`src/rtl/multicycle_sequencer.sv`:
```
// multicycle_sequencer
//   Multi-cycle control FSM for the 16-bit core. Each instruction walks
//   IF -> ID -> EX -> [MEM | IO] -> WB. The FSM issues one-cycle enables for
//   the IR, PC, register file and memories. It also handles the memory-ready
//   and IN/OUT handshakes, halt, pausing at an instruction boundary, and the
//   retired-instruction count.
//
// Parameters
//   MEM_TIMEOUT  cycles allowed waiting on imem_ready/dmem_ready before ERR
//                (0 disables the timeout)
//   CNT_W        width of the instret counter
//
// Ports
//   clk, rst_n                clock, asynchronous active-low reset
//   run                       execute enable, sampled in IDLE and WB only
//   inst[15:0]                IR contents (op1=[15:14] op2=[13:11] op3=[7:4])
//   cond                      branch condition, sampled in EX
//   imem_ready, dmem_ready    memory handshakes
//   in_valid, out_ready       IN / OUT handshakes
//   imem_re, ir_we            fetch request, IR load (ir_we is Mealy)
//   dmem_re, dmem_we          LD / ST strobes, held until dmem_ready
//   in_ready, out_valid       IN / OUT handshake outputs
//   rf_we, pc_we, pc_src      writeback strobes (pc_src 1 = branch target)
//   retire, instret           retire pulse and retired count
//   state_o                   current state code
//   halted, err               sticky HALT / timeout indications
module multicycle_sequencer #(
  parameter int MEM_TIMEOUT = 15,
  parameter int CNT_W       = 16
) (
  input  logic             clk,
  input  logic             rst_n,
  input  logic             run,
  input  logic [15:0]      inst,
  input  logic             cond,
  input  logic             imem_ready,
  input  logic             dmem_ready,
  input  logic             in_valid,
  input  logic             out_ready,
  output logic             imem_re,
  output logic             ir_we,
  output logic             dmem_re,
  output logic             dmem_we,
  output logic             in_ready,
  output logic             out_valid,
  output logic             rf_we,
  output logic             pc_we,
  output logic             pc_src,
  output logic             retire,
  output logic [CNT_W-1:0] instret,
  output logic [3:0]       state_o,
  output logic             halted,
  output logic             err
);

  localparam logic [3:0] S_IDLE = 4'd0;
  localparam logic [3:0] S_IF   = 4'd1;
  localparam logic [3:0] S_ID   = 4'd2;
  localparam logic [3:0] S_EX   = 4'd3;
  localparam logic [3:0] S_MEM  = 4'd4;
  localparam logic [3:0] S_IO   = 4'd5;
  localparam logic [3:0] S_WB   = 4'd6;
  localparam logic [3:0] S_HALT = 4'd7;
  localparam logic [3:0] S_ERR  = 4'd8;

  // The wait counter only has to reach MEM_TIMEOUT-1. The FSM leaves for ERR
  // on the cycle it would reach MEM_TIMEOUT.
  localparam int             WCW    = (MEM_TIMEOUT < 2) ? 1 : $clog2(MEM_TIMEOUT + 1);
  localparam bit             TO_EN  = (MEM_TIMEOUT != 0);
  localparam logic [WCW-1:0] TO_LIM = WCW'((MEM_TIMEOUT > 0) ? MEM_TIMEOUT - 1 : 0);

  logic [3:0]     state, state_nx;
  logic [WCW-1:0] wait_cnt;
  logic           taken_q;

  // ---------------------------------------------------------------------------
  // Instruction decode
  // ---------------------------------------------------------------------------
  logic [1:0] op1;
  logic [2:0] op2;
  logic [3:0] op3;
  logic       is_ld, is_st, is_in, is_out, is_hlt;
  logic       br_always, br_cond, wb_rf;
  logic       unused_bits;

  assign op1 = inst[15:14];
  assign op2 = inst[13:11];
  assign op3 = inst[7:4];

  assign is_ld     = (op1 == 2'b00);
  assign is_st     = (op1 == 2'b01);
  assign is_in     = (op1 == 2'b11) && (op3 == 4'b1100);
  assign is_out    = (op1 == 2'b11) && (op3 == 4'b1101);
  assign is_hlt    = (op1 == 2'b11) && (op3 == 4'b1111);
  assign br_always = (op1 == 2'b10) && (op2 == 3'b100);
  assign br_cond   = (op1 == 2'b10) && (op2 == 3'b111);

  // The register file is written by the ALU/IN group (op3 up to 1100, except
  // 0101, which is CMP), by LD, and by LI. Undefined encodings fall outside
  // every term. They retire as a NOP with PC+1.
  assign wb_rf = ((op1 == 2'b11) && (op3 <= 4'b1100) && (op3 != 4'b0101)) ||
                 (op1 == 2'b00) ||
                 ((op1 == 2'b10) && (op2 == 3'b000));

  // Operand fields belong to the datapath. The sequencer does not look at them.
  assign unused_bits = ^{inst[10:8], inst[3:0]};

  // ---------------------------------------------------------------------------
  // Memory wait timeout
  // ---------------------------------------------------------------------------
  logic mem_wait, wait_hit;

  assign mem_wait = ((state == S_IF)  && !imem_ready) ||
                    ((state == S_MEM) && !dmem_ready);
  assign wait_hit = TO_EN && (wait_cnt == TO_LIM);

  // ---------------------------------------------------------------------------
  // Next state
  // ---------------------------------------------------------------------------
  always_comb begin
    state_nx = state;
    case (state)
      S_IDLE: if (run) state_nx = S_IF;
      S_IF: begin
        if (imem_ready)    state_nx = S_ID;
        else if (wait_hit) state_nx = S_ERR;
      end
      S_ID:   state_nx = is_hlt ? S_HALT : S_EX;
      S_EX: begin
        if (is_ld || is_st)      state_nx = S_MEM;
        else if (is_in || is_out) state_nx = S_IO;
        else                      state_nx = S_WB;
      end
      S_MEM: begin
        if (dmem_ready)    state_nx = S_WB;
        else if (wait_hit) state_nx = S_ERR;
      end
      // No timeout here. The external side may stall IN/OUT indefinitely.
      S_IO: begin
        if (is_in  && in_valid)  state_nx = S_WB;
        if (is_out && out_ready) state_nx = S_WB;
      end
      S_WB:   state_nx = run ? S_IF : S_IDLE;
      S_HALT: state_nx = S_HALT;
      S_ERR:  state_nx = S_ERR;
      default: state_nx = S_ERR;
    endcase
  end

  // ---------------------------------------------------------------------------
  // State, wait counter, branch latch, retire counter
  // ---------------------------------------------------------------------------
  always_ff @(posedge clk or negedge rst_n) begin
    if (!rst_n) begin
      state <= S_IDLE;
    end else begin
      state <= state_nx;
    end
  end

  // The wait counter restarts on every entry to a memory-wait state. This
  // covers WB -> IF, where the previous fetch's count must not carry over.
  always_ff @(posedge clk or negedge rst_n) begin
    if (!rst_n) begin
      wait_cnt <= '0;
    end else if ((state_nx != state) && ((state_nx == S_IF) || (state_nx == S_MEM))) begin
      wait_cnt <= '0;
    end else if (mem_wait) begin
      wait_cnt <= wait_cnt + WCW'(1);
    end
  end

  // cond is only meaningful in EX. Latch the decision here so that WB does not
  // depend on the flags still being stable.
  always_ff @(posedge clk or negedge rst_n) begin
    if (!rst_n) begin
      taken_q <= 1'b0;
    end else if (state == S_EX) begin
      taken_q <= br_always || (br_cond && cond);
    end
  end

  always_ff @(posedge clk or negedge rst_n) begin
    if (!rst_n) begin
      instret <= '0;
    end else if (state == S_WB) begin
      instret <= instret + CNT_W'(1);
    end
  end

  // ---------------------------------------------------------------------------
  // Outputs: decoded from the state register, so reset clears them at once.
  // ir_we is the only output that depends directly on an input.
  // ---------------------------------------------------------------------------
  assign imem_re   = (state == S_IF);
  assign ir_we     = (state == S_IF) && imem_ready;
  assign dmem_re   = (state == S_MEM) && is_ld;
  assign dmem_we   = (state == S_MEM) && is_st;
  assign in_ready  = (state == S_IO) && is_in;
  assign out_valid = (state == S_IO) && is_out;
  assign rf_we     = (state == S_WB) && wb_rf;
  assign pc_we     = (state == S_WB);
  assign pc_src    = (state == S_WB) && taken_q;
  assign retire    = (state == S_WB);
  assign state_o   = state;
  assign halted    = (state == S_HALT);
  assign err       = (state == S_ERR);

endmodule

```
`config.mk`:
```
export PLATFORM = ihp-sg13g2
export DESIGN_NAME = multicycle_sequencer
export DESIGN_NICKNAME = d
export VERILOG_FILES = /design/src/rtl/multicycle_sequencer.sv
export SDC_FILE = /design/constraint.sdc
export NUM_CORES = 1
export LEC_CHECK = 0
export CAP_MARGIN = 40
export CORE_MARGIN = 25
export CORE_UTILIZATION = 50
export DETAILED_ROUTE_END_ITERATION = 16
export DONT_BUFFER_PORTS = 1
export PLACE_DENSITY_LB_ADDON = 0.15
export SYNTH_ARGS = -nofsm -noshare
export SYNTH_HDL_FRONTEND = slang
export SYNTH_SLANG_ARGS = --single-unit
```
`constraint.sdc`:
```
create_clock -name clk -period 1.65 [get_ports clk]
set_clock_uncertainty 0.1 [all_clocks]
set_input_delay 0.0825 -clock clk [delete_from_list [all_inputs] [get_ports clk]]
set_output_delay 0.0825 -clock clk [all_outputs]
set_load 0.05 [all_outputs]
```
# Word-level counts from Yosys, hierarchy flattened
# Index checks and enable logic that the tools add are counted.
dict set report op_classes {
  magnitude_cmp 1
  n_reduce_logical 34
  eq_ne 21
  addsub 2
  muxes 13
}
# op count
set op_table {}
lappend op_table {{2-to-1 mux 4 bit} 8}
lappend op_table {{case mux 4 bit (8 select lines)} 1}
lappend op_table {{logical AND 1 bit} 21}
lappend op_table {{equality test 4 x 3 -> 1 bit, second input constant} 5}
lappend op_table {{equality test 4 bit, second input constant} 5}
lappend op_table {{adder 16 x 1 -> 16 bit, second input constant} 1}
lappend op_table {{equality test 4 x 1 -> 1 bit, second input constant} 2}
lappend op_table {{equality test 4 x 2 -> 1 bit, second input constant} 2}
lappend op_table {{logical OR 1 bit} 7}
lappend op_table {{equality test 3 bit, second input constant} 2}
lappend op_table {{adder 4 x 1 -> 4 bit, second input constant} 1}
lappend op_table {{equality test 2 bit, second input constant} 2}
lappend op_table {{<= comparator 4 bit, second input constant} 1}
lappend op_table {{logical NOT 4 bit} 1}
lappend op_table {{2-to-1 mux 2 bit} 2}
lappend op_table {{inequality test 4 x 3 -> 1 bit, second input constant} 1}
lappend op_table {{inequality test 4 bit} 1}
lappend op_table {{logical NOT 3 bit} 1}
lappend op_table {{2-to-1 mux 3 bit} 1}
lappend op_table {{equality test 2 x 1 -> 1 bit, second input constant} 1}
lappend op_table {{logical NOT 1 bit} 2}
lappend op_table {{logical NOT 2 bit} 1}
lappend op_table {{nonzero test 2 bit} 1}
lappend op_table {{2-to-1 mux 1 bit} 1}
dict set report totals {
  in_bits 24
  reg_bits 25
}

# Depth between registers and ports, before layout
dict set report depth {
  word_depth 10
  mapped_depth 6
}

# Worst setup path before layout
# No wires, ideal clock.
dict set report synth_timing {
  path_kind {reg2reg}
  start {register state[0] (netlist: state_o[0])}
  end {register wait_cnt[0]}
  period_less_slack_ns 2.011
  slack_ns -0.361
  required_ns 1.410
  n_path_buf 0
  path_stages_with_launch 6
  arrival_ns 1.771
  cell_sequence {dfrbpq_1 > inv_1 > nor4_1 > a21o_1 > nor3_1 > a221oi_1}
}
dict set report synth_via {
  elab_cells_between_ends 25
  classes_between {eq/ne (10); mux (8); reduce/logical (7)}
}
# item line
set synth_lines {}
lappend synth_lines {{start: declaration} 72} ;# logic [3:0] state, state_nx;
lappend synth_lines {{start signal: assignment} 157} ;# state <= state_nx;
lappend synth_lines {{equality test 4 x 1 -> 1 bit (*)} --}
lappend synth_lines {{net imem_re} 40} ;# output logic imem_re,
lappend synth_lines {{case mux 4 bit (8 select lines)} 122} ;# case (state)
lappend synth_lines {{equality test 4 x 1 -> 1 bit or equality test 4 x 3 -> 1 bit (tied branches)} 166} ;# end else if ((state_nx != state) && ((state_nx == S_IF) || (state_nx == S_MEM))) begin
lappend synth_lines {{logical OR 1 bit} 166}
lappend synth_lines {{logical AND 1 bit} 166}
lappend synth_lines {{2-to-1 mux 4 bit or nonzero test 2 bit (tied branches)} --}
lappend synth_lines {{end signal: assignment} 169} ;# wait_cnt <= wait_cnt + WCW'(1);
lappend synth_lines {{end: declaration} 73} ;# logic [WCW-1:0] wait_cnt;
# Mark *: on every way through the listed nets, which the timed path passes. The rest lies on a longest branch.
# A chain may end at the register's enable or synchronous reset.

# Final worst setup path
dict set report layout_timing {
  start {register state[2] (netlist: state_o[2])}
  end {output port in_ready}
}
dict set report layout_via {
  elab_chain_len 2
}
# item line
set layout_rtl {}
lappend layout_rtl {{equality test 4 x 3 -> 1 bit} 199} ;# assign in_ready = (state == S_IO) && is_in;
lappend layout_rtl {{logical AND 1 bit} 199}
lappend layout_rtl {{end: declaration} 44} ;# output logic in_ready,
# Every way passes these cells.

==> impl_metrics.py <==
metrics = {
    "yosys": {
        "synth-compound-area-share_pct": 7.830,
        "synthMuxAreaShare_pct": 2.079,
        "synth_top_area_share_pct": 46.78,
        "synth_comb_area_leader": "simple AND/OR/NAND/NOR gates",
        "yosysSeqAreaShare_pct": 46.78,
        "yosysTopAreaCell": "dfrbpq_1",
        "synth_area_um2": 2618,
        "synth_top_cells_by_area": "dfrbpq_1 (47%), xnor2_1 (8.9%), nor4_1 (4.2%), nor2_1 (3.6%), a221oi_1 (3.3%)",
        "syn_nets": 186,
        "synthXorXnorAreaFrac_pct": 11.09,
        "ys_types": 28,
        "ys_ff_latch": 25,
        "yosysWarnings": 1,
        "postSynthCellCount": 162,
        "synthSimpleGateAreaFrac_pct": 28.07,
        "syn_avg_cell_area_um2": 16.16,
        "synthFlopType": "dfrbpq_1",
    },
    "finish": {
        "num_antenna_cells": 0,
        "postLayoutCellArea_um2": 3046,
        "fin_cells": 204,
        "drive_gt1_share_pct": 8.333,
        "areaGrowthSynthToFinish_pct": 16.35,
        "nNetsFinal": 227,
        "final_core_util_pct": 62.60,
    },
    "die": {
        "die_h_um": 122.4,
        "row_count": 18,
        "fp.dieArea_um2": 14970,
        "ioPinCount": 56,
        "core-area_um2": 4866,
        "taps": 0,
        "die_w_um": 122.4,
        "initial_core_util_pct": 53.80,
    },
    "worst_setup_path": {
        "critical_path_required_ns": 1.47,
        "setup.worst_path.start": "state_o[2]",
        "reg2reg_depth": 6,
        "end_kind": "output port",
        "timing.rr.start": "state_o[0]",
        "worst_r2r_endpoint": "wait_cnt[2]",
        "startpoint_type": "flip-flop",
        "crit_arrival_ns": 1.27,
        "r2r_slack_ns": 0.22,
        "critPathKind": "reg -> out",
        "cp_max_fo": 8,
    },
    "detailed_routing": {
        "vias_per_cell": 6.417,
        "drt-total-wl_um": 5404,
        "firstDrtPassIters": 4,
        "dr.first_iter.drc_count": 96,
        "vias": 1309,
        "drc": 0,
        "ant_nets": 0,
        "wire_per_inst_um": 26.49,
    },
    "clock_tree": {
        "h-tree-depth": 2,
        "root_buffer": "buf_4",
        "cts_sinks": 25,
        "clk_path_buf_depth": 2,
        "insertion_delay_ns": 0.19,
        "cts_tree": "built",
        "post-cts-setup-buffer-count": 0,
        "cts_made_buffers": 5,
        "clk_pin_slew_ns": 0.05,
    },
    "placed_design": {
        "place.gp.congestion": 0.5059,
        "placed_cell_area_um2": 2861,
        "port_buffers": 0,
        "pre_cts_slack_ns": 0.09793,
        "placed_cells": 188,
        "hpwl_um": 4261,
    },
    "global_route": {
        "track_usage_pct": 4.878,
        "grt_max_degree": 26,
        "antenna_found_initial": 0,
        "grt_pass1_vias": 1273,
        "grt_pass1_wl_um": 7956,
        "grt_overflow": 0,
    },
    "min_path": {
        "min_to": "state_o[2]",
        "hp-start": "inst[5]",
        "hold_path_class": "in -> reg",
        "min_path_cells": 4,
    },
    "job": {
        "drv_cap": 0,
    },
    "timing": {
        "drv_slew": 0,
        "rsz0062_at_grt": "false",
        "setup_tns_ns": 0,
        "post-route-period-util_pct": 87.78,
        "setup_slack_ns": 0.2016,
        "setup_violations": 0,
        "hold_ws_ns": 0.04785,
        "slew_headroom_pct": 84.76,
        "hold_viol_final": 0,
        "max_freq_mhz": 690.4,
        "min_period_ns": 1.448,
        "fanout_violations": 0,
        "worst_pin_slew_ns": 0.3820,
    },
    "pwr": {
        "vdd_drop_max_uv": 7752,
        "totalPowerFinal_mw": 2.157,
        "cellLeakagePower_nw": 126.0,
        "p_per_area_nw_per_um2": 708.2,
    },
    "outcome": {
        "status": "complete, no violations",
    },
}
-- final cells by class --
cell class | instances | area (um2)
multi-input cells | 119 | 1310
repair buffers | 39 | 352.0
flip-flops and latches | 25 | 1225
inverters | 13 | 70.76
clock buffers | 5 | 72.58
clock inverters | 3 | 16.33
fillers | 267 | 1820
-- Yosys cell counts (all sizes together) (4+ instances only) --
cell,instances
a21oi,7
a221oi,6
and2,5
buf,5
dfrbpq,25
inv,13
nand2,11
nand3,8
nand4,5
nor2,13
nor2b,7
nor3,7
nor4,11
xnor2,16
xor2,4
-- state kept, by name, indices dropped and copies added, names as in the netlist --
name	count
state_o	4
taken_q	1
wait_cnt	4
instret	16
-- repair_timing --
action	CTS	global route
endpoints found under the hold margin	26	0
gates resized for setup	0	1
endpoints found under the setup margin	0	4
hold buffers	3	0
-- cells in the final DEF (no fill, tap or decap), types with 8 or more instances in the layout --
| cell type | instances |
|---|---|
| buf_1 | 29 |
| dfrbpq_1 | 25 |
| inv_1 | 16 |
| xnor2_1 | 16 |
| nor2_1 | 12 |
| nand2_1 | 11 |
| nand3_1 | 8 |
| nor4_1 | 8 |
-- critical path: stages, from the launching register on --
cell,delay (ns)
dfrbpq_1,0.20
buf_1,0.16
nor2b_1,0.19
nand3_1,0.16
nor4_1,0.16
buf_2,0.20
-- routing by layer --
| metal | up-vias | routed length [um] | global-route usage [%] |
|---|---|---|---|
| Metal5 | - | 0 | 0 |
| Metal3 | 34 | 2395 | 7.582 |
| Metal2 | 606 | 2886 | 12.52 |
| Metal1 | 669 | - | - |
| Metal4 | 0 | 122 | 0 |
-- power breakdown --
part	total (mW)	switching, mW	internal, mW
combinational	0.871	0.604	0.267
sequential	1.04	0.0578	0.986
clock	0.242	0.125	0.117
-- cells by family after synthesis --
| group | Yosys count |
|---|---|
| multiplexers | 3 |
| flip-flops | 25 |
| AO/OA/AOI/OAI | 18 |
| XOR/XNOR | 20 |
| buffers and inverters | 18 |
| AND/OR/NAND/NOR | 78 |
-- worst max path at each step --
stage | cells past startpoint | endpoint
2_1_floorplan | 5 | wait_cnt[0]
3_3_place_gp | 7 | wait_cnt[3]
3_5_place_dp | 7 | wait_cnt[2]
4_1_cts | 7 | wait_cnt[2]
5_1_grt | 5 | in_ready
6_report | 5 | in_ready
No activity file was read; power rests on OpenSTA's default activity.
